File: src/rtl/arb_client_port_pkg.sv
// Shared definitions for the arbitrated client port.
//   - Default channel count, payload width and per-channel buffer depth.
//   - Output-slot state encoding.
//   - Pointer-width helper used by the channel FIFO.
package arb_client_port_pkg;

   localparam int unsigned ARB_N_DEF     = 3;
   localparam int unsigned ARB_WIDTH_DEF = 8;
   localparam int unsigned ARB_DEPTH_DEF = 2;

   typedef enum logic {
      SLOT_EMPTY  = 1'b0,
      SLOT_LOADED = 1'b1
   } slot_state_e;

   // A pointer needs at least one bit even when DEPTH is 1.
   function automatic int unsigned ptr_width(input int unsigned depth);
      return (depth > 1) ? $clog2(depth) : 1;
   endfunction

endpackage

File: src/rtl/arb_client_port_chan_fifo.sv
// chan_fifo: single-channel FIFO of DEPTH entries.
//   clk, reset      : clock, synchronous active-high reset
//   push, push_data : write request and payload (ignored when full)
//   pop, pop_data   : read request (ignored when empty) and current head
//   count           : occupancy 0..DEPTH
//   full, empty     : occupancy flags
// Storage contents are not cleared by reset; only pointers and count are.
module chan_fifo
   import arb_client_port_pkg::*;
#(
   parameter int unsigned WIDTH = ARB_WIDTH_DEF,
   parameter int unsigned DEPTH = ARB_DEPTH_DEF,
   localparam int unsigned CW   = $clog2(DEPTH + 1),
   localparam int unsigned PW   = ptr_width(DEPTH)
) (
   input  logic             clk,
   input  logic             reset,
   input  logic             push,
   input  logic [WIDTH-1:0] push_data,
   input  logic             pop,
   output logic [WIDTH-1:0] pop_data,
   output logic [CW-1:0]    count,
   output logic             full,
   output logic             empty
);

   logic [WIDTH-1:0] mem [DEPTH];
   logic [PW-1:0]    wr_ptr;
   logic [PW-1:0]    rd_ptr;
   logic [CW-1:0]    count_q;
   logic             do_push;
   logic             do_pop;

   function automatic logic [PW-1:0] ptr_next(input logic [PW-1:0] p);
      return (p == PW'(DEPTH - 1)) ? '0 : p + 1'b1;
   endfunction

   assign full     = (count_q == CW'(DEPTH));
   assign empty    = (count_q == '0);
   assign count    = count_q;
   assign pop_data = mem[rd_ptr];

   // Fullness is judged on the registered count, so a pop in the same
   // cycle never frees space for a push.
   assign do_push = push && !full;
   assign do_pop  = pop && !empty;

   always_ff @(posedge clk) begin
      if (reset) begin
         wr_ptr  <= '0;
         rd_ptr  <= '0;
         count_q <= '0;
      end else begin
         if (do_push) wr_ptr <= ptr_next(wr_ptr);
         if (do_pop)  rd_ptr <= ptr_next(rd_ptr);
         case ({do_push, do_pop})
            2'b10:   count_q <= count_q + 1'b1;
            2'b01:   count_q <= count_q - 1'b1;
            default: count_q <= count_q;
         endcase
      end
   end

   always_ff @(posedge clk) begin
      if (!reset && do_push) mem[wr_ptr] <= push_data;
   end

endmodule

File: src/rtl/arb_client_port.sv
// arb_client_port: N buffered client channels feeding a shared output slot
// through an external round-robin arbiter.
//   clk, reset          : clock, synchronous active-high reset
//   in_valid/in_data    : per-channel upstream payloads (channel i at [i*WIDTH +: WIDTH])
//   in_ready            : per-channel space available
//   req                 : per-channel non-empty request to the arbiter
//   gnt                 : arbiter grant, one-hot or zero
//   out_valid/out_data  : shared-bus payload
//   out_src             : one-hot source channel of out_data
//   out_ready           : shared-bus consumer ready
//   err                 : sticky flag for malformed or unrequested grants
module arb_client_port
   import arb_client_port_pkg::*;
#(
   parameter int unsigned N     = ARB_N_DEF,
   parameter int unsigned WIDTH = ARB_WIDTH_DEF,
   parameter int unsigned DEPTH = ARB_DEPTH_DEF
) (
   input  logic               clk,
   input  logic               reset,
   input  logic [N-1:0]       in_valid,
   input  logic [N*WIDTH-1:0] in_data,
   output logic [N-1:0]       in_ready,
   output logic [N-1:0]       req,
   input  logic [N-1:0]       gnt,
   output logic               out_valid,
   output logic [WIDTH-1:0]   out_data,
   output logic [N-1:0]       out_src,
   input  logic               out_ready,
   output logic               err
);

   localparam int unsigned CW = $clog2(DEPTH + 1);

   logic [CW-1:0]    fifo_count [N];
   logic [WIDTH-1:0] fifo_head  [N];
   logic [N-1:0]     fifo_full;
   logic [N-1:0]     fifo_empty;
   logic [N-1:0]     fifo_push;
   logic [N-1:0]     fifo_pop;

   logic             gnt_onehot;
   logic             gnt_legal;
   logic             gnt_illegal;
   logic             accept;
   logic             load;
   logic [WIDTH-1:0] head_sel;

   slot_state_e      state_q;
   slot_state_e      state_d;

   genvar gi;
   generate
      for (gi = 0; gi < N; gi++) begin : g_ch
         assign in_ready[gi]  = (fifo_count[gi] < CW'(DEPTH));
         assign req[gi]       = !fifo_empty[gi];
         assign fifo_push[gi] = in_valid[gi] && !fifo_full[gi];

         chan_fifo #(
            .WIDTH (WIDTH),
            .DEPTH (DEPTH)
         ) u_fifo (
            .clk       (clk),
            .reset     (reset),
            .push      (fifo_push[gi]),
            .push_data (in_data[gi*WIDTH +: WIDTH]),
            .pop       (fifo_pop[gi]),
            .pop_data  (fifo_head[gi]),
            .count     (fifo_count[gi]),
            .full      (fifo_full[gi]),
            .empty     (fifo_empty[gi])
         );
      end
   endgenerate

   // Legal grant: exactly one bit set, and that channel is requesting.
   assign gnt_onehot  = (gnt != '0) && ((gnt & (gnt - 1'b1)) == '0);
   assign gnt_legal   = gnt_onehot && ((gnt & req) == gnt);
   assign gnt_illegal = (gnt != '0) && !gnt_legal;

   assign out_valid = (state_q == SLOT_LOADED);
   assign accept    = gnt_legal && (!out_valid || out_ready);
   assign fifo_pop  = accept ? gnt : '0;

   always_comb begin
      head_sel = '0;
      for (int unsigned i = 0; i < N; i++) begin
         if (gnt[i]) head_sel |= fifo_head[i];
      end
   end

   always_ff @(posedge clk) begin
      if (reset) state_q <= SLOT_EMPTY;
      else       state_q <= state_d;
   end

   always_comb begin
      state_d = state_q;
      load    = 1'b0;
      case (state_q)
         SLOT_EMPTY: begin
            if (accept) begin
               load    = 1'b1;
               state_d = SLOT_LOADED;
            end
         end
         SLOT_LOADED: begin
            if (out_ready) begin
               if (accept) load    = 1'b1;
               else        state_d = SLOT_EMPTY;
            end
         end
         default: state_d = SLOT_EMPTY;
      endcase
   end

   always_ff @(posedge clk) begin
      if (reset) begin
         out_data <= '0;
         out_src  <= '0;
      end else if (load) begin
         out_data <= head_sel;
         out_src  <= gnt;
      end
   end

   always_ff @(posedge clk) begin
      if (reset)            err <= 1'b0;
      else if (gnt_illegal) err <= 1'b1;
   end

endmodule

File: config.mk
export PLATFORM = asap7
export DESIGN_NAME = arb_client_port
export DESIGN_NICKNAME = d
export VERILOG_FILES = /design/src/rtl/arb_client_port_pkg.sv /design/src/rtl/arb_client_port_chan_fifo.sv /design/src/rtl/arb_client_port.sv
export SDC_FILE = /design/constraint.sdc
export NUM_CORES = 1
export LEC_CHECK = 0
export ABC_AREA = 1
export BUFFER_PORTS_ARGS = -buffer_cell BUFx2_ASAP7_75t_R
export CELL_PAD_IN_SITES_DETAIL_PLACEMENT = 1
export CELL_PAD_IN_SITES_GLOBAL_PLACEMENT = 2
export CORE_ASPECT_RATIO = 1.2
export CORE_MARGIN = 1.2
export CORE_UTILIZATION = 41
export CORNER = BC
export CTS_CLUSTER_SIZE = 40
export DETAILED_ROUTE_END_ITERATION = 10
export PLACE_DENSITY_LB_ADDON = 0.08
export SLEW_MARGIN = 20
export SYNTH_ARGS = -nofsm -noshare
export SYNTH_HDL_FRONTEND = slang
export SYNTH_SLANG_ARGS = --single-unit
File: constraint.sdc
# times in ps, capacitances in fF
create_clock -name clk -period 500 [get_ports clk]
set_input_delay 100 -clock clk [delete_from_list [all_inputs] [get_ports clk]]
set_output_delay 100 -clock clk [all_outputs]
set_load 5 [all_outputs]
==> qor.yml, run 1 <==
run_status:
  status: "finished, final reports clean"
drt:
  viasPerCell: 6.00
  ant_nets: 0
  drtIter0Drc: 92
  vias: 3179
  firstDrtPassIters: 3
  wire_per_inst_um: 1.78
  drc_errors: 0
  drt-total-wl_um: 944
worst_setup_path:
  start_kind: "input port"
  cp-end-kind: "flop"
  crit_type: "input port to flop"
  crit_arrival_ps: 302
  ff2ff_path_depth: 6
  r2r_end: "g_ch[1].u_fifo.mem[0][0]"
  r2r-start: "g_ch[1].u_fifo.count[1]"
  critPathMaxFanout: 18
  reg2reg_slack_ps: 288
  cp.required_ps: 545
sta:
  setup_violations: 0
  fin_ws_ps: 243
  whs_ps: 42.8
  timing.fmax_mhz: 3890
  clock_skew_ps: 2.32
  rsz0062_at_grt: "no"
  post-route-period-util_pct: 51.4
  slew-limit-headroom_pct: 65.6
  layout_min_cycle_time_ps: 257
  hold_viol: 0
  tightest_slew_ps: 110
  tns_ps: 0
  drv_slew: 0
die:
  rows: 45
  die_area_um2: 188
  die-width_um: 12.7
  core_um2: 125
  io_pins: 52
  die_h_um: 14.8
  start_util_pct: 42.1
pwr:
  ir_drop_mv: 3.73
  powerDensity_nw_per_um2: 13000
  leakage_nw: 32.1
yosys:
  syn-cell-area_um2: 52.5
  synth_cell_types: 25
  ys_warn_count: 1
  yosysSeqAreaShare_pct: 42.2
  synthCells: 393
  avgSynthCellArea_um2: 0.134
  ys_ff_latch: 76
  syn-num-nets: 426
finish:
  drive_gt1_share_pct: 23.0
  syn2layout_area_growth_pct: 11.3
  diodes: 0
  fin_nets: 468
  fin_area_um2: 58.5
  final_util_pct: 46.9
  fillers: 821
grt:
  grt_pass1_wl_um: 1570
  grt_pass1_vias: 3376
  grt-ovfl-total: 0
  grt_max_degree: 19
  grt_use_total_pct: 6.57
min_path:
  hold_start: "g_ch[2].u_fifo.rd_ptr"
  hold_class: "flop to flop"
  holdPathStages: 1
  holdPathEnd: "g_ch[2].u_fifo.rd_ptr"
cts:
  cts_tree: "done"
  htree_levels: 3
  cts_sinks: 76
  cts_setup_buffers: 0
  cts-root-buf: "BUFx4"
  ctsResizeCount: 0
  postCtsHoldBufs: 0
  clkLatencyLatePin_ps: 47
  cts_inserted_buffers: 9
  clk_path_buf_depth: 2
  clk_pin_slew_worst_paths_ps: 17
placement:
  place_hpwl_um: 729
  placed_area_um2: 56.8
  dpl_worst_slack_ps: 187
  port_buffers: 51
  gp_congestion: 0.522
job:
  max_cap_viol_count: 0
==> flip-flops by register name (all words and copies together), names as in the netlist, named ones only <==
name                cells
g_ch.u_fifo.mem        48
out_data                8
g_ch.u_fifo.count       6
g_ch.u_fifo.rd_ptr      3
g_ch.u_fifo.wr_ptr      3
out_src                 3
err                     1
out_valid               1
==> cell families after synthesis <==
family	synth area share (%)
AO/OA/AOI/OAI	27.4
XOR/XNOR	0.638
buffers and inverters	7.08
flip-flops	42.2
AND/OR/NAND/NOR	22.7
==> cell usage in the layout (no fill, tap or decap), types with 5 or more instances in the layout <==
cell | netlist | final
OA21x2 | 6 | 6
NOR2x1 | 66 | 66
NOR2x2 | 6 | 6
BUFx2 | 8 | 52
NAND3x1 | 9 | 9
DFFHQNx1 | 76 | 76
OAI21x1 | 9 | 9
AO21x1 | 103 | 103
INVx1 | 26 | 26
NAND2x1 | 14 | 14
INVx3 | 3 | 6
AND2x2 | 5 | 5
BUFx4 | 0 | 9
AOI21x1 | 32 | 32
==> final cells by class <==
cell class | instances | area, um^2 | area share [%]
tap | 90 | 2.62 | 4.49
multi-input combinational | 264 | 26.7 | 45.6
clock buffer | 13 | 1.46 | 2.49
sequential | 76 | 22.2 | 37.9
inverter | 33 | 1.62 | 2.77
timing repair buffer | 51 | 3.72 | 6.36
clock inverter | 3 | 0.219 | 0.374
==> synthesized netlist by cell type (all sizes together) <==
cell type,count,area [um^2]
XNOR2,1,0.160
BUF,20,2.10
XOR2,1,0.175
OAI21,9,1.05
NAND2,18,1.81
AO21,103,9.01
NOR3,1,0.292
INV,33,1.62
AND3,3,0.262
DFFHQN,76,22.2
NAND3,12,2.32
OA21,6,0.612
NOR2,72,6.65
AOI21,32,3.73
AND2,6,0.583
==> routing by layer <==
metal  up-vias  share of wire [%]  wire, um  track usage [%]
M2        1676                 43       404             14.1
M4          41                4.3        41             1.99
M7           -                  0         0                0
M5           0                5.1        48             3.36
M6           0                  0         0                0
M1        1374                  -         -                -
M3          88                 48       450             12.7
==> worst max path at each step <==
| stage | start | endpoint | slack, ps | depth (start not counted) |
|---|---|---|---|---|
| final | reset | g_ch[1].u_fifo.mem[0][0] | 243 | 5 |
| after global routing | reset | g_ch[0].u_fifo.mem[0][6] | 232 | 5 |
| after CTS | reset | g_ch[0].u_fifo.mem[0][2] | 244 | 5 |
| after detailed placement | reset | g_ch[0].u_fifo.mem[0][7] | 187 | 5 |
| after global placement | reset | g_ch[0].u_fifo.mem[0][2] | 190 | 5 |
| after floorplan | gnt[0] | out_src[0] | 245 | 10 |
==> stage by stage <==
stage	std cells	power, mW
floorplan	393	0.589
global placement	514	0.614
detailed placement	514	0.617
CTS	530	0.765
global route	530	0.785
finish	530	0.759
==> critical path, stage by stage <==
cell and delay (ps):
BUFx2 33, INVx1 57, AND3x1 65, NOR2x1 16, AO21x1 18
==> report_power, final <==
part / leakage, nW / switching, mW / internal [mW]
combinational: 18.9 / 0.111 / 0.108
clock: 1.28 / 0.0811 / 0.0715
sequential: 12.0 / 0.0509 / 0.336
total: 32.1 / 0.243 / 0.516
Note: power is estimated with default switching activity, not from simulation.
==> run 2, diff against run 1 <==
--- a/config.mk
+++ b/config.mk
@@ -11,7 +11,7 @@
 export CELL_PAD_IN_SITES_GLOBAL_PLACEMENT = 2
 export CORE_ASPECT_RATIO = 1.2
 export CORE_MARGIN = 1.2
-export CORE_UTILIZATION = 41
+export CORE_UTILIZATION = 35
 export CORNER = BC
 export CTS_CLUSTER_SIZE = 40
 export DETAILED_ROUTE_END_ITERATION = 10
==> constraint.sdc (replaced) <==
# times in ps, capacitances in fF
create_clock -name clk -period 230 [get_ports clk]
set_input_delay 46 -clock clk [delete_from_list [all_inputs] [get_ports clk]]
set_output_delay 46 -clock clk [all_outputs]
set_load 5 [all_outputs]
==> run 2 against run 1 <==
  * Non-clock buffer count rose by 13
  * First-iteration DRC count fell by 43%
  * Clock-buffer cell count rose by 2
  * Largest power group unchanged
==> qor.yml, run 2 (synthesis gave the netlist of run 1 again) <==
die:
  core_um2: 147
  die-width_um: 13.6
  die_h_um: 15.8
  die_area_um2: 215
  start_util_pct: 35.7
  io_pins: 52
  rows: 49
drt:
  drc_errors: 0
  drt-total-wl_um: 984
  viasPerCell: 5.95
  wire_per_inst_um: 1.79
  firstDrtPassIters: 4
  vias: 3277
  ant_nets: 0
  drtIter0Drc: 52
sta:
  setup_violations: 0
  fin_ws_ps: 34.1
  tightest_slew_ps: 58.8
  post-route-period-util_pct: 85.2
  whs_ps: 10.6
  drv_slew: 0
  clock_skew_ps: 2.97
  rsz0062_at_grt: "no"
  hold_viol: 0
  slew-limit-headroom_pct: 81.6
  tns_ps: 0
  timing.fmax_mhz: 5100
  layout_min_cycle_time_ps: 196
placement:
  port_buffers: 51
  place_hpwl_um: 765
  dpl_worst_slack_ps: 19.1
  gp_congestion: 0.526
  placed_area_um2: 58.1
worst_setup_path:
  ff2ff_path_depth: 7
  critPathMaxFanout: 17
  crit_arrival_ps: 242
  reg2reg_slack_ps: 34
  crit_type: "flop to flop"
  r2r-start: "g_ch[0].u_fifo.count[1]"
  slowest_stage: "DFFHQNx1"
  worst_path_largest_cell_delay_ps: 53
  crit_chain: "INVx1 -> AO21x1 -> INVx2 -> AND3x1 -> BUFx3 -> NOR2x1 -> AO21x1"
  cp.required_ps: 276
  start_kind: "flop"
  cp-end-kind: "flop"
  r2r_end: "g_ch[0].u_fifo.mem[0][6]"
  crit_top_cell: "AO21x1"
pwr:
  seqPwrFrac_pct: 47.6
  p_int_mw: 1.23
  clockPowerShare_pct: 24.7
  power_frac_comb_pct: 27.7
  power.switching_mw: 0.535
  powerDensity_nw_per_um2: 29200
  ir_drop_mv: 8.64
  switching_share_pct: 30.3
  leakage_nw: 34.0
cts:
  clk_pin_slew_worst_paths_ps: 19
  cts_sinks: 76
  htree_levels: 3
  cts-root-buf: "BUFx4"
  cts_tree: "done"
  clk_path_buf_depth: 2
  ctsResizeCount: 0
  cts_inserted_buffers: 9
  postCtsHoldBufs: 0
  cts_setup_buffers: 0
  clkLatencyLatePin_ps: 47
finish:
  regMostFlops: "g_ch.u_fifo.mem"
  fin_area_um2: 60.5
  fin_nets: 481
  largest_reg_flops: 48
  drive_gt1_share_pct: 25.2
  mostFrequentLayoutCells: "AO21x1, DFFHQNx1, NOR2x1, BUFx2, AOI21x1"
  final_util_pct: 41.1
  final_common_cell: "AO21x1"
  syn2layout_area_growth_pct: 15.1
  diodes: 0
  fillers: 924
grt:
  grt_pass1_vias: 3359
  grt_max_degree: 18
  grt_use_total_pct: 5.99
  grt-ovfl-total: 0
  grt_pass1_wl_um: 1600
min_path:
  holdPathStages: 2
  holdPathEnd: "g_ch[0].u_fifo.mem[0][2]"
  hold_class: "input port to flop"
  hold_start: "in_data[2]"
job:
  max_cap_viol_count: 0
run_status:
  status: "finished, final reports clean"
[run 2: changes by cell type in the layout (fill, tap and decap cells not counted)]
cell	before	now
BUFx24	0	2
INVx3	6	4
BUFx2	52	54
BUFx4f	2	0
BUFx3	0	13
[run 2: worst max-delay path: cells and delay by family (launching register included)]
family          cells  cell delay [ps]
compound gates      2               46
simple gates        2               32
flops               1               53
buf+inv             3               55
[run 2: cell type report]
type	count	area [um^2]	area share [%]
Clock inverter	1	0.0729	0.121
Timing Repair Buffer	64	4.86	8.03
Inverter	33	1.62	2.68
Multi-Input combinational cell	264	26.7	44.1
Sequential cell	76	22.2	36.7
Tap cell	98	2.86	4.73
Clock buffer	15	2.25	3.71
[run 2: power groups by stage]
stage	registers [mW]	logic, mW	clock network, mW
finish	0.840	0.488	0.436
global route	0.849	0.516	0.459
CTS	0.843	0.493	0.445
detailed placement	0.860	0.491	0
global placement	0.861	0.488	0
floorplan	0.848	0.431	0
[run 2: metrics by stage]
step / power, mW / instances
final: 1.76 / 551
after detailed placement: 1.35 / 535
after global placement: 1.35 / 535
after global routing: 1.82 / 551
after floorplan: 1.28 / 393
after CTS: 1.78 / 551
[run 2: how the worst max path moves through the flow]
| stage | start | end | slack, ps | cells after the start |
|---|---|---|---|---|
| 2_1_floorplan | g_ch[2].u_fifo.count[1] | g_ch[2].u_fifo.count[0] | 6 | 7 |
| 3_3_place_gp | gnt[2] | out_data[6] | 21 | 9 |
| 3_5_place_dp | gnt[2] | g_ch[1].u_fifo.count[0] | 19 | 8 |
| 4_1_cts | g_ch[0].u_fifo.count[1] | g_ch[0].u_fifo.mem[0][3] | 35 | 7 |
| 5_1_grt | g_ch[0].u_fifo.count[1] | g_ch[0].u_fifo.mem[0][3] | 26 | 7 |
| 6_report | g_ch[0].u_fifo.count[1] | g_ch[0].u_fifo.mem[0][6] | 34 | 7 |
[run 2: routing by layer]
layer  vias up  share of wire, %  routed length [um]  global-route usage (%)
M1        1400                 -                   -                       -
M7           -                 0                   0                       0
M6           0                 0                   0                       0
M2        1744                43                 423                    13.1
M3          92                47                 463                    11.7
M4          41               4.8                  47                    1.61
M5           0               5.0                  49                    2.91
==> run 3, diff against run 2 <==
--- a/config.mk
+++ b/config.mk
@@ -7,11 +7,9 @@
 export LEC_CHECK = 0
 export ABC_AREA = 1
 export BUFFER_PORTS_ARGS = -buffer_cell BUFx2_ASAP7_75t_R
-export CELL_PAD_IN_SITES_DETAIL_PLACEMENT = 1
-export CELL_PAD_IN_SITES_GLOBAL_PLACEMENT = 2
 export CORE_ASPECT_RATIO = 1.2
 export CORE_MARGIN = 1.2
-export CORE_UTILIZATION = 35
+export CORE_UTILIZATION = 46
 export CORNER = BC
 export CTS_CLUSTER_SIZE = 40
 export DETAILED_ROUTE_END_ITERATION = 10
==> run 3 against run 2 <==
  * Global-route usage is 0.71 points higher
  * Fmax is 1.1% higher
  * Sequential cell count stayed put
==> qor.yml, run 3 (synthesis gave the netlist of run 1 again) <==
finish:
  final_common_cell: "AO21x1"
  largest_reg_flops: 48
  drive_gt1_share_pct: 25.2
  fillers: 638
  fin_nets: 481
  fin_area_um2: 60.1
  mostFrequentLayoutCells: "AO21x1, DFFHQNx1, NOR2x1, BUFx2, AOI21x1"
  final_util_pct: 54.9
  syn2layout_area_growth_pct: 14.5
  regArea_um2: 22.2
  regMostFlops: "g_ch.u_fifo.mem"
  multi_input_area_um2: 26.7
  diodes: 0
grt:
  grt_pass1_vias: 3234
  grt_max_degree: 18
  grt-ovfl-total: 0
  grt_pass1_wl_um: 1490
  grt_use_total_pct: 6.70
cts:
  postCtsHoldBufs: 0
  htree_levels: 3
  cts_setup_buffers: 0
  cts_inserted_buffers: 9
  cts_tree: "done"
  ctsResizeCount: 0
  cts-root-buf: "BUFx4"
  clk_pin_slew_worst_paths_ps: 19
  clk_path_buf_depth: 2
  cts_sinks: 76
  clkLatencyLatePin_ps: 47
drt:
  firstDrtPassIters: 2
  drtIter0Drc: 73
  viasPerCell: 6.00
  vias: 3223
  ant_nets: 0
  wire_per_inst_um: 1.63
  drc_errors: 0
  drt-total-wl_um: 876
placement:
  place_hpwl_um: 685
  port_buffers: 51
  placed_area_um2: 57.7
  dpl_worst_slack_ps: 18.0
  gp_congestion: 0.520
sta:
  rsz0062_at_grt: "no"
  timing.fmax_mhz: 5160
  whs_ps: 10.4
  hold_viol: 0
  tns_ps: 0
  slew-limit-headroom_pct: 82.4
  drv_slew: 0
  tightest_slew_ps: 56.2
  layout_min_cycle_time_ps: 194
  clock_skew_ps: 2.71
  post-route-period-util_pct: 84.2
  fin_ws_ps: 36.3
  setup_violations: 0
worst_setup_path:
  crit_arrival_ps: 231
  crit_buf_inv: 0
  reg2reg_slack_ps: 36
  start_kind: "flop"
  r2r-start: "g_ch[0].u_fifo.count[0]"
  r2r_end: "g_ch[0].u_fifo.count[1]"
  ff2ff_path_depth: 7
  crit_type: "flop to flop"
  slowest_stage: "DFFHQNx1"
  crit_chain: "NAND3x1 -> NAND2x2 -> NOR3x2 -> NAND3x2 -> NAND2x1 -> NAND3x1 -> AOI21x1"
  crit_top_cell: "NAND3x1"
  cp.required_ps: 268
  cp-end-kind: "flop"
  critPathMaxFanout: 7
  cp-endpoint: "g_ch[0].u_fifo.count[1]"
  path_depth: 7
  worst_path_largest_cell_delay_ps: 57
  path_delay_family: "simple AND/OR/NAND/NOR gates"
  crit_start: "g_ch[0].u_fifo.count[0]"
run_status:
  status: "finished, final reports clean"
die:
  die_area_um2: 171
  core_um2: 110
  die-width_um: 12.2
  io_pins: 52
  rows: 42
  start_util_pct: 47.9
  die_h_um: 14.1
pwr:
  ir_drop_mv: 10.5
  powerDensity_nw_per_um2: 29400
  leakage_nw: 34.0
min_path:
  hold_class: "input port to flop"
job:
  max_cap_viol_count: 0
run 3: stage by stage:
stage	std cells	power, mW
2_1_floorplan	393	1.28
3_3_place_gp	521	1.34
3_5_place_dp	521	1.35
4_1_cts	537	1.78
5_1_grt	537	1.82
6_report	537	1.77
run 3: cell type report:
type / count / area share (%)
inverters: 33 / 2.69
flip-flops and latches: 76 / 36.9
well taps: 84 / 4.07
repair buffers: 64 / 8.07
multi-input cells: 264 / 44.3
clock inverters: 2 / 0.364
clock buffers: 14 / 3.61
run 3: worst min-delay path by stage:
stage	from	to	slack, ps	cells past startpoint
after floorplan	g_ch[2].u_fifo.rd_ptr	flop	41	1
after global placement	g_ch[2].u_fifo.rd_ptr	g_ch[2].u_fifo.rd_ptr	42	1
after detailed placement	g_ch[0].u_fifo.rd_ptr	g_ch[0].u_fifo.rd_ptr	43	1
after CTS	in_data[15]	g_ch[1].u_fifo.mem[1][7]	9	2
after global routing	in_data[15]	g_ch[1].u_fifo.mem[1][7]	7	2
final	in_data[15]	g_ch[1].u_fifo.mem[1][7]	10	2
run 3: layer usage:
layer  vias to the layer above  wire length (um)  GRT usage [%]
M2                        1682               380           14.6
M5                           0                46           3.34
M7                           -                 0              0
M1                        1400                 -              -
M3                          99               403           12.8
M6                           0                 0              0
M4                          42                46           2.12
run 3: power by group:
part / internal (mW) / switching (mW)
clock: 0.256 / 0.189
combinational: 0.241 / 0.242
sequential: 0.731 / 0.109
total: 1.23 / 0.540
